File: config.mk
export PLATFORM = asap7
export DESIGN_NAME = exp_src_ctrl
export DESIGN_NICKNAME = d
export VERILOG_FILES = /design/src/rtl/cpu_pkg.sv /design/src/rtl/irq_debounce.sv /design/src/rtl/exp_src_ctrl.sv
export SDC_FILE = /design/constraint.sdc
export NUM_CORES = 1
export LEC_CHECK = 0
export ABC_AREA = 1
export BUFFER_PORTS_ARGS = -buffer_cell BUFx3_ASAP7_75t_R
export CORE_MARGIN = 2
export CORE_UTILIZATION = 25
export CORNER = BC
export DETAILED_ROUTE_END_ITERATION = 12
export PLACE_DENSITY = 0.45
export SYNTH_ARGS = -nofsm -noshare
export SYNTH_HDL_FRONTEND = slang
export SYNTH_SLANG_ARGS = --single-unit
File: constraint.sdc
# times in ps, capacitances in fF
create_clock -name clk -period 300 [get_ports clk]
set_input_delay 60 -clock clk [delete_from_list [all_inputs] [get_ports clk]]
set_output_delay 60 -clock clk [all_outputs]
set_load 2 [all_outputs]
File: src/rtl/cpu_pkg.sv
// Shared CPU definitions for the exception-source front end and CP0:
// controller state encoding, source count and CP0 cause codes.
package cpu_pkg;

    localparam int NUM_EXP_SRC = 3;

    typedef enum logic [1:0] {
        ST_IDLE    = 2'd0,
        ST_REQ     = 2'd1,
        ST_SERVICE = 2'd2
    } exp_state_e;

    // Cause codes CP0 reports for ExpSrc0..2.
    localparam logic [4:0] CAUSE_SRC0 = 5'd1;
    localparam logic [4:0] CAUSE_SRC1 = 5'd3;
    localparam logic [4:0] CAUSE_SRC2 = 5'd7;

    // Lowest-index set bit as a one-hot vector (zero if none set).
    function automatic logic [NUM_EXP_SRC-1:0] pick_winner(input logic [NUM_EXP_SRC-1:0] elig);
        pick_winner = elig & (~elig + 3'd1);
    endfunction

endpackage

File: src/rtl/irq_debounce.sv
// Two-flop synchroniser, debounce counter and debounced level for one
// external request line, plus a one-cycle pulse on each debounced rise.
module irq_debounce #(
    parameter int DEBOUNCE_CYCLES = 4,
    parameter int CNT_W           = 16
) (
    input  logic clk,
    input  logic reset,
    input  logic irq_in,
    output logic level_o,
    output logic rise_o
);

    localparam logic [CNT_W-1:0] LIMIT = CNT_W'(DEBOUNCE_CYCLES);

    logic             sync1_q, sync2_q;
    logic             level_q, level_d;
    logic             level_prev_q;
    logic [CNT_W-1:0] cnt_q, cnt_d;

    always_comb begin
        level_d = level_q;
        cnt_d   = '0;
        if (sync2_q != level_q) begin
            if (cnt_q + 1'b1 == LIMIT) begin
                level_d = sync2_q;
            end else begin
                cnt_d = cnt_q + 1'b1;
            end
        end
    end

    always_ff @(posedge clk) begin
        if (reset) begin
            sync1_q      <= 1'b0;
            sync2_q      <= 1'b0;
            level_q      <= 1'b0;
            level_prev_q <= 1'b0;
            cnt_q        <= '0;
        end else begin
            sync1_q      <= irq_in;
            sync2_q      <= sync1_q;
            level_q      <= level_d;
            level_prev_q <= level_q;
            cnt_q        <= cnt_d;
        end
    end

    assign level_o = level_q;
    assign rise_o  = level_q & ~level_prev_q;

endmodule

File: src/rtl/exp_src_ctrl.sv
// Exception-source front end for CP0: debounced edge capture, fixed-priority
// arbitration (source 0 highest) and a request/service handshake FSM.
module exp_src_ctrl
    import cpu_pkg::*;
#(
    parameter int DEBOUNCE_CYCLES = 4,
    parameter int CNT_W           = 16
) (
    input  logic       clk,
    input  logic       reset,
    input  logic [2:0] irq_in,
    input  logic [2:0] src_mask,
    input  logic       exp_block,
    input  logic       exp_taken,
    input  logic       is_eret,
    output logic [2:0] exp_src,
    output logic [2:0] pending,
    output logic [2:0] in_service,
    output logic       busy
);

    logic [NUM_EXP_SRC-1:0] level;
    logic [NUM_EXP_SRC-1:0] rise;

    genvar gi;
    generate
        for (gi = 0; gi < NUM_EXP_SRC; gi++) begin : g_deb
            irq_debounce #(
                .DEBOUNCE_CYCLES (DEBOUNCE_CYCLES),
                .CNT_W           (CNT_W)
            ) u_deb (
                .clk     (clk),
                .reset   (reset),
                .irq_in  (irq_in[gi]),
                .level_o (level[gi]),
                .rise_o  (rise[gi])
            );
        end
    endgenerate

    exp_state_e             state_q, state_d;
    logic [NUM_EXP_SRC-1:0] pending_q, pending_d;
    logic [NUM_EXP_SRC-1:0] exp_src_q, exp_src_d;
    logic [NUM_EXP_SRC-1:0] in_service_q, in_service_d;
    logic [NUM_EXP_SRC-1:0] eligible;
    logic [NUM_EXP_SRC-1:0] clr;

    assign eligible = pending_q & ~src_mask & {NUM_EXP_SRC{~exp_block}};

    always_comb begin
        state_d      = state_q;
        exp_src_d    = exp_src_q;
        in_service_d = in_service_q;
        clr          = '0;
        unique case (state_q)
            ST_IDLE: begin
                exp_src_d = '0;
                if (|eligible) begin
                    state_d   = ST_REQ;
                    exp_src_d = pick_winner(eligible);
                end
            end
            ST_REQ: begin
                // Taken beats any same-cycle loss of eligibility.
                if (exp_taken) begin
                    state_d      = ST_SERVICE;
                    in_service_d = exp_src_q;
                    clr          = exp_src_q;
                    exp_src_d    = '0;
                end else if ((exp_src_q & eligible) == '0) begin
                    state_d   = ST_IDLE;
                    exp_src_d = '0;
                end
            end
            ST_SERVICE: begin
                exp_src_d = '0;
                if (is_eret) begin
                    state_d      = ST_IDLE;
                    in_service_d = '0;
                end
            end
            default: begin
                state_d      = ST_IDLE;
                exp_src_d    = '0;
                in_service_d = '0;
            end
        endcase
        // A fresh edge in the clearing cycle keeps the request pending.
        pending_d = (pending_q & ~clr) | rise;
    end

    always_ff @(posedge clk) begin
        if (reset) begin
            state_q      <= ST_IDLE;
            pending_q    <= '0;
            exp_src_q    <= '0;
            in_service_q <= '0;
        end else begin
            state_q      <= state_d;
            pending_q    <= pending_d;
            exp_src_q    <= exp_src_d;
            in_service_q <= in_service_d;
        end
    end

    assign exp_src    = exp_src_q;
    assign pending    = pending_q;
    assign in_service = in_service_q;
    assign busy       = (state_q == ST_SERVICE);

endmodule
File: asap7_excerpts/config.mk
# Excerpt of asap7/config.mk
# A value set with ?= is a default, which the design's own settings replace.
export DONT_USE_CELLS          = *x1p*_ASAP7* *xp*_ASAP7*
export DONT_USE_CELLS          += SDF* ICG*
export MIN_ROUTING_LAYER       ?= M2
export MIN_CLK_ROUTING_LAYER   ?= M4
export MAX_ROUTING_LAYER       ?= M7
File: asap7_excerpts/tech.lef
# Excerpt of asap7/lef/asap7_tech_1x_201209.lef
LAYER M1
  TYPE ROUTING ;
  DIRECTION VERTICAL ;
  PITCH 0.036 ;
  WIDTH 0.018 ;
END M1
LAYER M2
  TYPE ROUTING ;
  DIRECTION HORIZONTAL ;
  WIDTH 0.018 ;
  PITCH 0.045 0.036 ;
END M2
LAYER M3
  TYPE ROUTING ;
  DIRECTION VERTICAL ;
  PITCH 0.036 ;
  WIDTH 0.018 ;
END M3
LAYER M4
  TYPE ROUTING ;
  DIRECTION HORIZONTAL ;
  PITCH 0.048 ;
  WIDTH 0.024 ;
END M4
LAYER M5
  TYPE ROUTING ;
  DIRECTION VERTICAL ;
  PITCH 0.048 ;
  WIDTH 0.024 ;
END M5
LAYER M6
  TYPE ROUTING ;
  DIRECTION HORIZONTAL ;
  PITCH 0.064 ;
  WIDTH 0.032 ;
END M6
LAYER M7
  TYPE ROUTING ;
  DIRECTION VERTICAL ;
  PITCH 0.064 ;
  WIDTH 0.032 ;
  TYPE ROUTING ;
  DIRECTION VERTICAL ;
END M7
# Excerpt of asap7/lef/asap7sc7p5t_28_R_1x_220121a.lef
SITE asap7sc7p5t
  CLASS CORE ;
  SIZE 0.054 BY 0.270 ;
END asap7sc7p5t
File: asap7_excerpts/setRC.tcl
# Excerpt of asap7/setRC.tcl
# kohm/um and fF/um, for estimates until the routed wires are extracted.
set_layer_rc -layer M2 -resistance 4.62311E-02 -capacitance 1.84542E-01
set_layer_rc -layer M3 -resistance 3.63251E-02 -capacitance 1.53955E-01
set_layer_rc -layer M4 -resistance 2.03083E-02 -capacitance 1.89434E-01
set_layer_rc -layer M5 -resistance 1.93005E-02 -capacitance 1.71593E-01
set_layer_rc -layer M6 -resistance 1.18619E-02 -capacitance 1.76146E-01
set_layer_rc -layer M7 -resistance 1.25311E-02 -capacitance 1.47030E-01
set_wire_rc -signal -resistance 3.23151E-02 -capacitance 1.73323E-01
set_wire_rc -clock -resistance 5.13971E-02 -capacitance 1.44549E-01
File: asap7_excerpts/cells.lib
/* An excerpt, not the whole library; the values are those that the flow read. Cells: for some kinds
   of gate, the type with the most instances after synthesis. It also covers part of the worst setup
   path after layout. Delay tables are given for some arcs of that path, cut to the rows and columns
   near its slews and loads. Of an arc's conditions, only those that set its delay on the path are
   kept. The other tables are samples, cut to their first index points. All files have the units and
   conditions of the first. Other cells, attributes and tables are omitted. */
/* asap7/lib/NLDM/asap7sc7p5t_AO_RVT_FF_nldm_211120.lib.gz */
library (asap7sc7p5t_AO_RVT_FF_nldm_211120) {
  delay_model : table_lookup;
  capacitive_load_unit (1,ff);
  leakage_power_unit : "1pW";
  time_unit : "1ps";
  voltage_unit : "1V";
  nom_temperature : 0;
  nom_voltage : 0.77;
  operating_conditions (PVT_0P77V_0C) {
    process : 1;
    temperature : 0;
    voltage : 0.77;
  }
  lu_table_template (delay_template_7x7_x1) {
    variable_1 : input_net_transition;
    variable_2 : total_output_net_capacitance;
  }
  cell (AOI21x1_ASAP7_75t_R) {
    area : 0.11664;
    pin (Y) {
      direction : output;
      function : "(!A1 * !B) + (!A2 * !B)";
      max_capacitance : 23.04;
      timing () {
        related_pin : "B";
        timing_sense : negative_unate;
        timing_type : combinational;
        when : "(A1 * !A2)";
        cell_rise (delay_template_7x7_x1) {
          index_1 ("40, 80");
          index_2 ("0.36, 0.72");
          values ( \
            "12.9424, 14.6526", \
            "16.785, 19.029" \
          );
        }
      }
    }
    pin (A1) {
      direction : input;
      capacitance : 1.23979;
      rise_capacitance : 1.22328;
      fall_capacitance : 1.23979;
    }
    pin (A2) {
      direction : input;
      capacitance : 1.08977;
      rise_capacitance : 1.08884;
      fall_capacitance : 1.08977;
    }
    pin (B) {
      direction : input;
      capacitance : 1.24162;
      rise_capacitance : 1.24162;
      fall_capacitance : 1.23913;
    }
  }
}
/* asap7/lib/NLDM/asap7sc7p5t_INVBUF_RVT_FF_nldm_220122.lib.gz */
library (asap7sc7p5t_INVBUF_RVT_FF_nldm_211120) {
  lu_table_template (delay_template_7x7_x1) {
    variable_1 : input_net_transition;
    variable_2 : total_output_net_capacitance;
  }
  cell (BUFx3_ASAP7_75t_R) {
    area : 0.08748;
    pin (Y) {
      direction : output;
      function : "A";
      max_capacitance : 92.16;
      timing () {
        related_pin : "A";
        timing_sense : positive_unate;
        timing_type : combinational;
        cell_fall (delay_template_7x7_x1) {
          index_1 ("10, 20");
          index_2 ("11.52, 23.04, 46.08, 92.16");
          values ( \
            "22.91, 31.9999, 49.9048, 85.5989", \
            "26.0084, 35.091, 52.977, 88.6855" \
          );
        }
      }
    }
    pin (A) {
      direction : input;
      capacitance : 0.693513;
      rise_capacitance : 0.693366;
      fall_capacitance : 0.693513;
    }
  }
  cell (INVx1_ASAP7_75t_R) {
    area : 0.04374;
    leakage_power () {
      value : 32.6162;
    }
    pin (Y) {
      direction : output;
      function : "!A";
      max_capacitance : 46.08;
    }
    pin (A) {
      direction : input;
      capacitance : 0.683716;
      rise_capacitance : 0.683678;
      fall_capacitance : 0.683716;
    }
  }
}
/* asap7/lib/NLDM/asap7sc7p5t_SIMPLE_RVT_FF_nldm_211120.lib.gz */
library (asap7sc7p5t_SIMPLE_RVT_FF_nldm_250407) {
  lu_table_template (delay_template_7x7) {
    variable_1 : input_net_transition;
    variable_2 : total_output_net_capacitance;
  }
  cell (NAND2x1_ASAP7_75t_R) {
    area : 0.08748;
    cell_leakage_power : 73.0228;
    leakage_power () {
      value : 73.0228;
    }
    pin (Y) {
      direction : output;
      function : "(!A) + (!B)";
      max_capacitance : 46.08;
    }
    pin (A) {
      direction : input;
      capacitance : 1.07898;
      rise_capacitance : 1.07898;
      fall_capacitance : 1.04531;
    }
    pin (B) {
      direction : input;
      capacitance : 1.08055;
      rise_capacitance : 1.07894;
      fall_capacitance : 1.08055;
    }
  }
  cell (NOR2x1_ASAP7_75t_R) {
    area : 0.08748;
    cell_leakage_power : 45.8729;
    leakage_power () {
      value : 45.8729;
    }
    pin (Y) {
      direction : output;
      function : "(!A * !B)";
      max_capacitance : 46.08;
    }
    pin (A) {
      direction : input;
      capacitance : 1.08944;
      rise_capacitance : 1.05275;
      fall_capacitance : 1.08944;
    }
    pin (B) {
      direction : input;
      capacitance : 1.10419;
      rise_capacitance : 1.10419;
      fall_capacitance : 1.10223;
    }
  }
  cell (NOR2x2_ASAP7_75t_R) {
    area : 0.1458;
    pin (Y) {
      direction : output;
      function : "(!A * !B)";
      max_capacitance : 92.16;
      timing () {
        related_pin : "A";
        timing_sense : negative_unate;
        timing_type : combinational;
        cell_fall (delay_template_7x7) {
          index_1 ("20, 40, 80");
          index_2 ("5.76, 11.52");
          values ( \
            "16.8879, 23.7455", \
            "21.8272, 29.9906", \
            "28.4557, 39.1611" \
          );
        }
      }
    }
    pin (A) {
      direction : input;
      capacitance : 2.10831;
      rise_capacitance : 2.03878;
      fall_capacitance : 2.10831;
    }
    pin (B) {
      direction : input;
      capacitance : 2.22658;
      rise_capacitance : 2.22658;
      fall_capacitance : 2.22236;
    }
  }
}
/* asap7/lib/NLDM/asap7sc7p5t_SEQ_RVT_FF_nldm_220123.lib */
library (asap7sc7p5t_SEQ_RVT_FF_nldm_220123) {
  lu_table_template (delay_template_7x7) {
    variable_1 : input_net_transition;
    variable_2 : total_output_net_capacitance;
  }
  power_lut_template (passive_power_template_7x1) {
    variable_1 : input_transition_time;
  }
  cell (DFFHQNx1_ASAP7_75t_R) {
    area : 0.2916;
    leakage_power () {
      value : 150.698;
    }
    pin (QN) {
      direction : output;
      function : "IQN";
      max_capacitance : 46.08;
      timing () {
        related_pin : "CLK";
        timing_sense : non_unate;
        timing_type : rising_edge;
        cell_rise (delay_template_7x7) {
          index_1 ("5, 10, 20");
          index_2 ("2.88, 5.76, 11.52");
          values ( \
            "42.5329, 51.6495, 67.6078", \
            "44.0722, 53.2093, 69.1807", \
            "46.6707, 55.7888, 71.7458" \
          );
        }
      }
    }
    pin (CLK) {
      direction : input;
      capacitance : 0.52201;
      rise_capacitance : 0.517449;
      fall_capacitance : 0.52201;
      internal_power () {
        when : "(!D * !QN)";
        fall_power (passive_power_template_7x1) {
          index_1 ("5, 10, 20");
          values ( \
            "0.729938, 0.724046, 0.718802" \
          );
        }
      }
    }
    pin (D) {
      direction : input;
      capacitance : 0.62135;
      rise_capacitance : 0.62135;
      fall_capacitance : 0.619256;
    }
    ff (IQN,IQNN) {
      clocked_on : "CLK";
      next_state : "!D";
    }
  }
}
-- The excerpt's cells in the synthesized netlist
- instances and area (cell ; count ; area (um^2)):
    NOR2x1 ; 99 ; 8.661
    DFFHQNx1 ; 71 ; 20.704
    INVx1 ; 65 ; 2.843
    NAND2x1 ; 48 ; 4.199
    AOI21x1 ; 29 ; 3.383
    NOR2x2 ; 16 ; 2.333
    BUFx3 ; 1 ; 0.087
    other types (21) ; 135 ; 16.271
    total ; 464 ; 58.480

-- Cell delays on the worst setup path of the routed design
Extracted parasitics: loads include the wires, and delays are computed at the effective capacitance, not at the whole load.
- path type: reg-to-reg
- launch clock arrival: 48.8 ps
- arc by arc (cell ; timing arc ; edges ; wire delay to the input (ps) ; input slew (ps) ; output load (fF) ; arc delay (ps) ; output arrival (ps)):
    DFFHQNx1 ; CLK -> QN ; rise -> rise ; 0.0 ; 20.0 ; 3.29 ; 47.8 ; 96.7
    NOR2x2 ; A -> Y ; rise -> fall ; 0.3 ; 28.7 ; 9.86 ; 24.0 ; 121.0
    NAND2x2 ; A -> Y ; fall -> rise ; 0.6 ; 33.5 ; 6.38 ; 23.6 ; 145.2
    NOR2x2 ; A -> Y ; rise -> fall ; 0.4 ; 29.3 ; 11.02 ; 25.3 ; 170.8
    XOR2x2 ; A -> Y ; fall -> rise ; 1.5 ; 37.0 ; 1.71 ; 31.3 ; 203.6
    NOR2x1 ; A -> Y ; rise -> fall ; 0.1 ; 10.2 ; 2.67 ; 13.2 ; 217.0
    NAND3x2 ; C -> Y ; fall -> rise ; 0.3 ; 18.1 ; 6.00 ; 21.8 ; 239.0
    OAI21x1 ; A2 -> Y ; rise -> fall ; 0.5 ; 29.1 ; 0.74 ; 9.2 ; 248.8
    BUFx3 ; A -> Y ; fall -> fall ; 0.1 ; 13.9 ; 24.93 ; 33.0 ; 281.8
    AOI21x1 ; B -> Y ; fall -> rise ; 1.1 ; 48.2 ; 0.70 ; 15.4 ; 298.3
- arrival: 298.4 ps
- required time: 339.5 ps
- path slack: 41.1 ps

==> impl_metrics.ini <==
[synthesis]
netlist_instances = 464
ys_top_cells_by_count = 99 x NOR2x1, 71 x DFFHQNx1, 65 x INVx1, 48 x NAND2x1, 29 x AOI21x1
ys.flop_type = DFFHQNx1
synth_top_cell_by_area = DFFHQNx1
async_flop_share_pct = 0
ys_top_cells_by_area = DFFHQNx1 35%, NOR2x1 15%, NAND2x1 7.2%, AOI21x1 5.8%, INVx1 4.9%
yosysUniqueCellTypes = 28
synth_most_common_cell = NOR2x1
avgSynthCellArea_um2 = 0.126
ys_seq_area_share_pct = 35.4
ys.warnings.count = 1
synth.top_cell.area_share_pct = 35.4
netlist_area_um2 = 58.5
ys_ff_latch = 71
syn_nets = 475

[sta]
worst_pin_slew_ps = 79.2
hold_viol = 0
finalCritPeriodShare_pct = 86.3
rsz0062_at_grt = no
fin_crit_ps = 259
hold_ws_ps = 19.9
setup-tns-final_ps = 0
max_slew_margin_pct = 75.3
setup_viol = 0
clock_skew_ps = 3.63
slew_viol_final = 0
fmax_mhz = 3860

[power]
max-vdd-ir-drop_mv = 2.88
p_per_area_mw_per_mm2 = 10600
leakage_uw = 0.0387
finalPower_uw = 698

[critical_path]
r2r-start = g_deb[2].u_deb.cnt_q[0]$_SDFF_PP0_
rrSetupSlack_ps = 41
path_class = reg -> reg
worstSetupStartpointType = register
path_buf_inv = 1
cp.arrival_ps = 298
worst-path-max-fanout = 10
cp_common_cell = NOR2x2
reg2reg_to = g_deb[2].u_deb.cnt_q[15]$_SDFF_PP0_
worstRegToRegCells = 9
crit_path_end_kind = register
slowest_stage = DFFHQNx1
crit_family = simple AND/OR/NAND/NOR gates
crit_required_ps = 339
critPathMaxStageDelay_ps = 48
path_cells = NOR2x2, NAND2x2, NOR2x2, XOR2x2, NOR2x1, NAND3x2, OAI21x1, BUFx3, AOI21x1

[cells_and_area]
nets = 505
drive_gt1_share_pct = 23.0
syn_to_final_growth_pct = 12.1
num-fill-cells = 1043
n_antenna_cell = 0

[clocking]
clk_latency_ps = 49
clk_pin_slew_worst_paths_ps = 20
clk_path_buf_depth = 2
postCtsSetupBuffers = 0
root_buffer = BUFx4
cts_tree = done
clkSinkCount = 71
cts_resized = 0
postCtsHoldBufs = 0
cts_buffers = 9
htreeDepth = 3

[place]
port_buffers = 20
routabilityCongestion = 0.512
dp_hpwl_um = 747

[worst_hold_path]
worstHoldPathCells = 2
holdCritStartpoint = irq_in[2]
hold_path_end = g_deb[2].u_deb.sync1_q$_SDFF_PP0_
hp-class = in -> reg

[detailed_routing]
dr.pass1.iters = 2
wl_per_cell_um = 1.55
drc = 0
wl_um = 944
ant_nets = 0
drt_iter0_markers = 24
viasPerCell = 5.70
num_vias = 3480

[floorplanning]
die_w_um = 19.3
core_area_um2 = 230
num_rows = 56
die-area_um2 = 372
die_h_um = 19.3
start_util_pct = 25.4
ios = 21

[global_routing]
grtUsageTotal_pct = 3.32
grt_pass1_vias = 3404
globalRouteOverflowTotal = 0
grt_start_max_net_pins = 14
grt_pass1_wl_um = 1600

[flow_run]
cap_violations = 0

[status]
status = completed
==> state kept, by name (all words and copies together), names as in the netlist <==
name and cells:
exp_src 3, g_deb.u_deb.cnt_q 48, g_deb.u_deb.level_o 3, g_deb.u_deb.level_prev_q 3
g_deb.u_deb.sync1_q 3, g_deb.u_deb.sync2_q 3, in_service 3, pending 3
state_q 2
==> worst register-to-register path: stages, from the launching register on <==
cell      delay, ps
DFFHQNx1         48
NOR2x2           24
NAND2x2          24
NOR2x2           26
XOR2x2           33
NOR2x1           13
NAND3x2          22
OAI21x1          10
BUFx3            33
AOI21x1          17
==> power breakdown <==
group	switching (uW)	internal, uW	total [uW]
combinational	9.53	7.09	16.6
sequential	1.75	356	358
clock	146	177	323
==> cell families (layout without fill, tap and decap cells) <==
family	count (synthesis)	count (layout)	share of synthesized area, %
compound gates	71	71	14.0
flops	71	71	35.4
buf+inv	70	105	5.83
simple gates	239	239	41.2
xor+xnor	13	13	3.57
==> routing by layer <==
metal | global-route usage [%] | part of all wire, % | wire (um)
M2 | 7.60 | 45 | 424
M5 | 0.879 | 3.3 | 31
M6 | 0 | 0 | 0
M4 | 1.39 | 4.7 | 44
M7 | 0 | 0 | 0
M3 | 6.33 | 47 | 444
==> layout make-up <==
| cell class | instances | area, um^2 | share of cell area (%) |
|---|---|---|---|
| clock inverters | 4 | 0.365 | 0.556 |
| well taps | 112 | 3.27 | 4.98 |
| repair buffers | 23 | 2.01 | 3.07 |
| clock buffers | 12 | 1.91 | 2.91 |
| flip-flops and latches | 71 | 20.7 | 31.6 |
| inverters | 66 | 2.92 | 4.45 |
| multi-input cells | 323 | 34.4 | 52.4 |
==> through the flow <==
step | std cells | cell area, um^2 | util [%] | worst slack [ps]
2_1_floorplan | 464 | 58.5 | - | 64.5
3_3_place_gp | 595 | 63.3 | 27.5 | 42.8
3_5_place_dp | 595 | 63.3 | 27.5 | 41.4
4_1_cts | 611 | 65.5 | 28.5 | 39.0
5_1_grt | 611 | 65.5 | 28.5 | 28.0
6_report | 611 | 65.5 | 28.5 | 41.1
==> placed cells by master, fill, tap and decap left out, drive strengths merged <==
cell type	Yosys	routed
OA21	4	4
NAND3	7	7
AO22	1	1
OR4	1	1
AOI211	1	1
AND2	23	23
AND3	28	28
NOR3	8	8
OR3	1	1
DFFHQN	71	71
XNOR2	7	7
AO32	3	3
OA211	6	6
INV	66	70
AOI21	29	29
NAND2	56	56
XOR2	6	6
BUF	4	35
OAI21	24	24
NOR2	115	115
AO21	3	3
==> worst max-delay path by stage <==
| stage | cells past startpoint | endpoint | from |
|---|---|---|---|
| 6_report | 9 | g_deb[2].u_deb.cnt_q[15]$_SDFF_PP0_ | g_deb[2].u_deb.cnt_q[0]$_SDFF_PP0_ |
| 5_1_grt | 9 | g_deb[2].u_deb.cnt_q[4]$_SDFF_PP0_ | g_deb[2].u_deb.cnt_q[0]$_SDFF_PP0_ |
| 4_1_cts | 9 | g_deb[2].u_deb.cnt_q[15]$_SDFF_PP0_ | g_deb[2].u_deb.cnt_q[0]$_SDFF_PP0_ |
| 3_5_place_dp | 9 | g_deb[2].u_deb.cnt_q[15]$_SDFF_PP0_ | g_deb[2].u_deb.cnt_q[4]$_SDFF_PP0_ |
| 3_3_place_gp | 9 | g_deb[2].u_deb.cnt_q[15]$_SDFF_PP0_ | g_deb[2].u_deb.cnt_q[0]$_SDFF_PP0_ |
| 2_1_floorplan | 9 | g_deb[2].u_deb.cnt_q[15]$_SDFF_PP0_ | g_deb[2].u_deb.cnt_q[4]$_SDFF_PP0_ |
No activity file was read; power rests on OpenSTA's default activity.
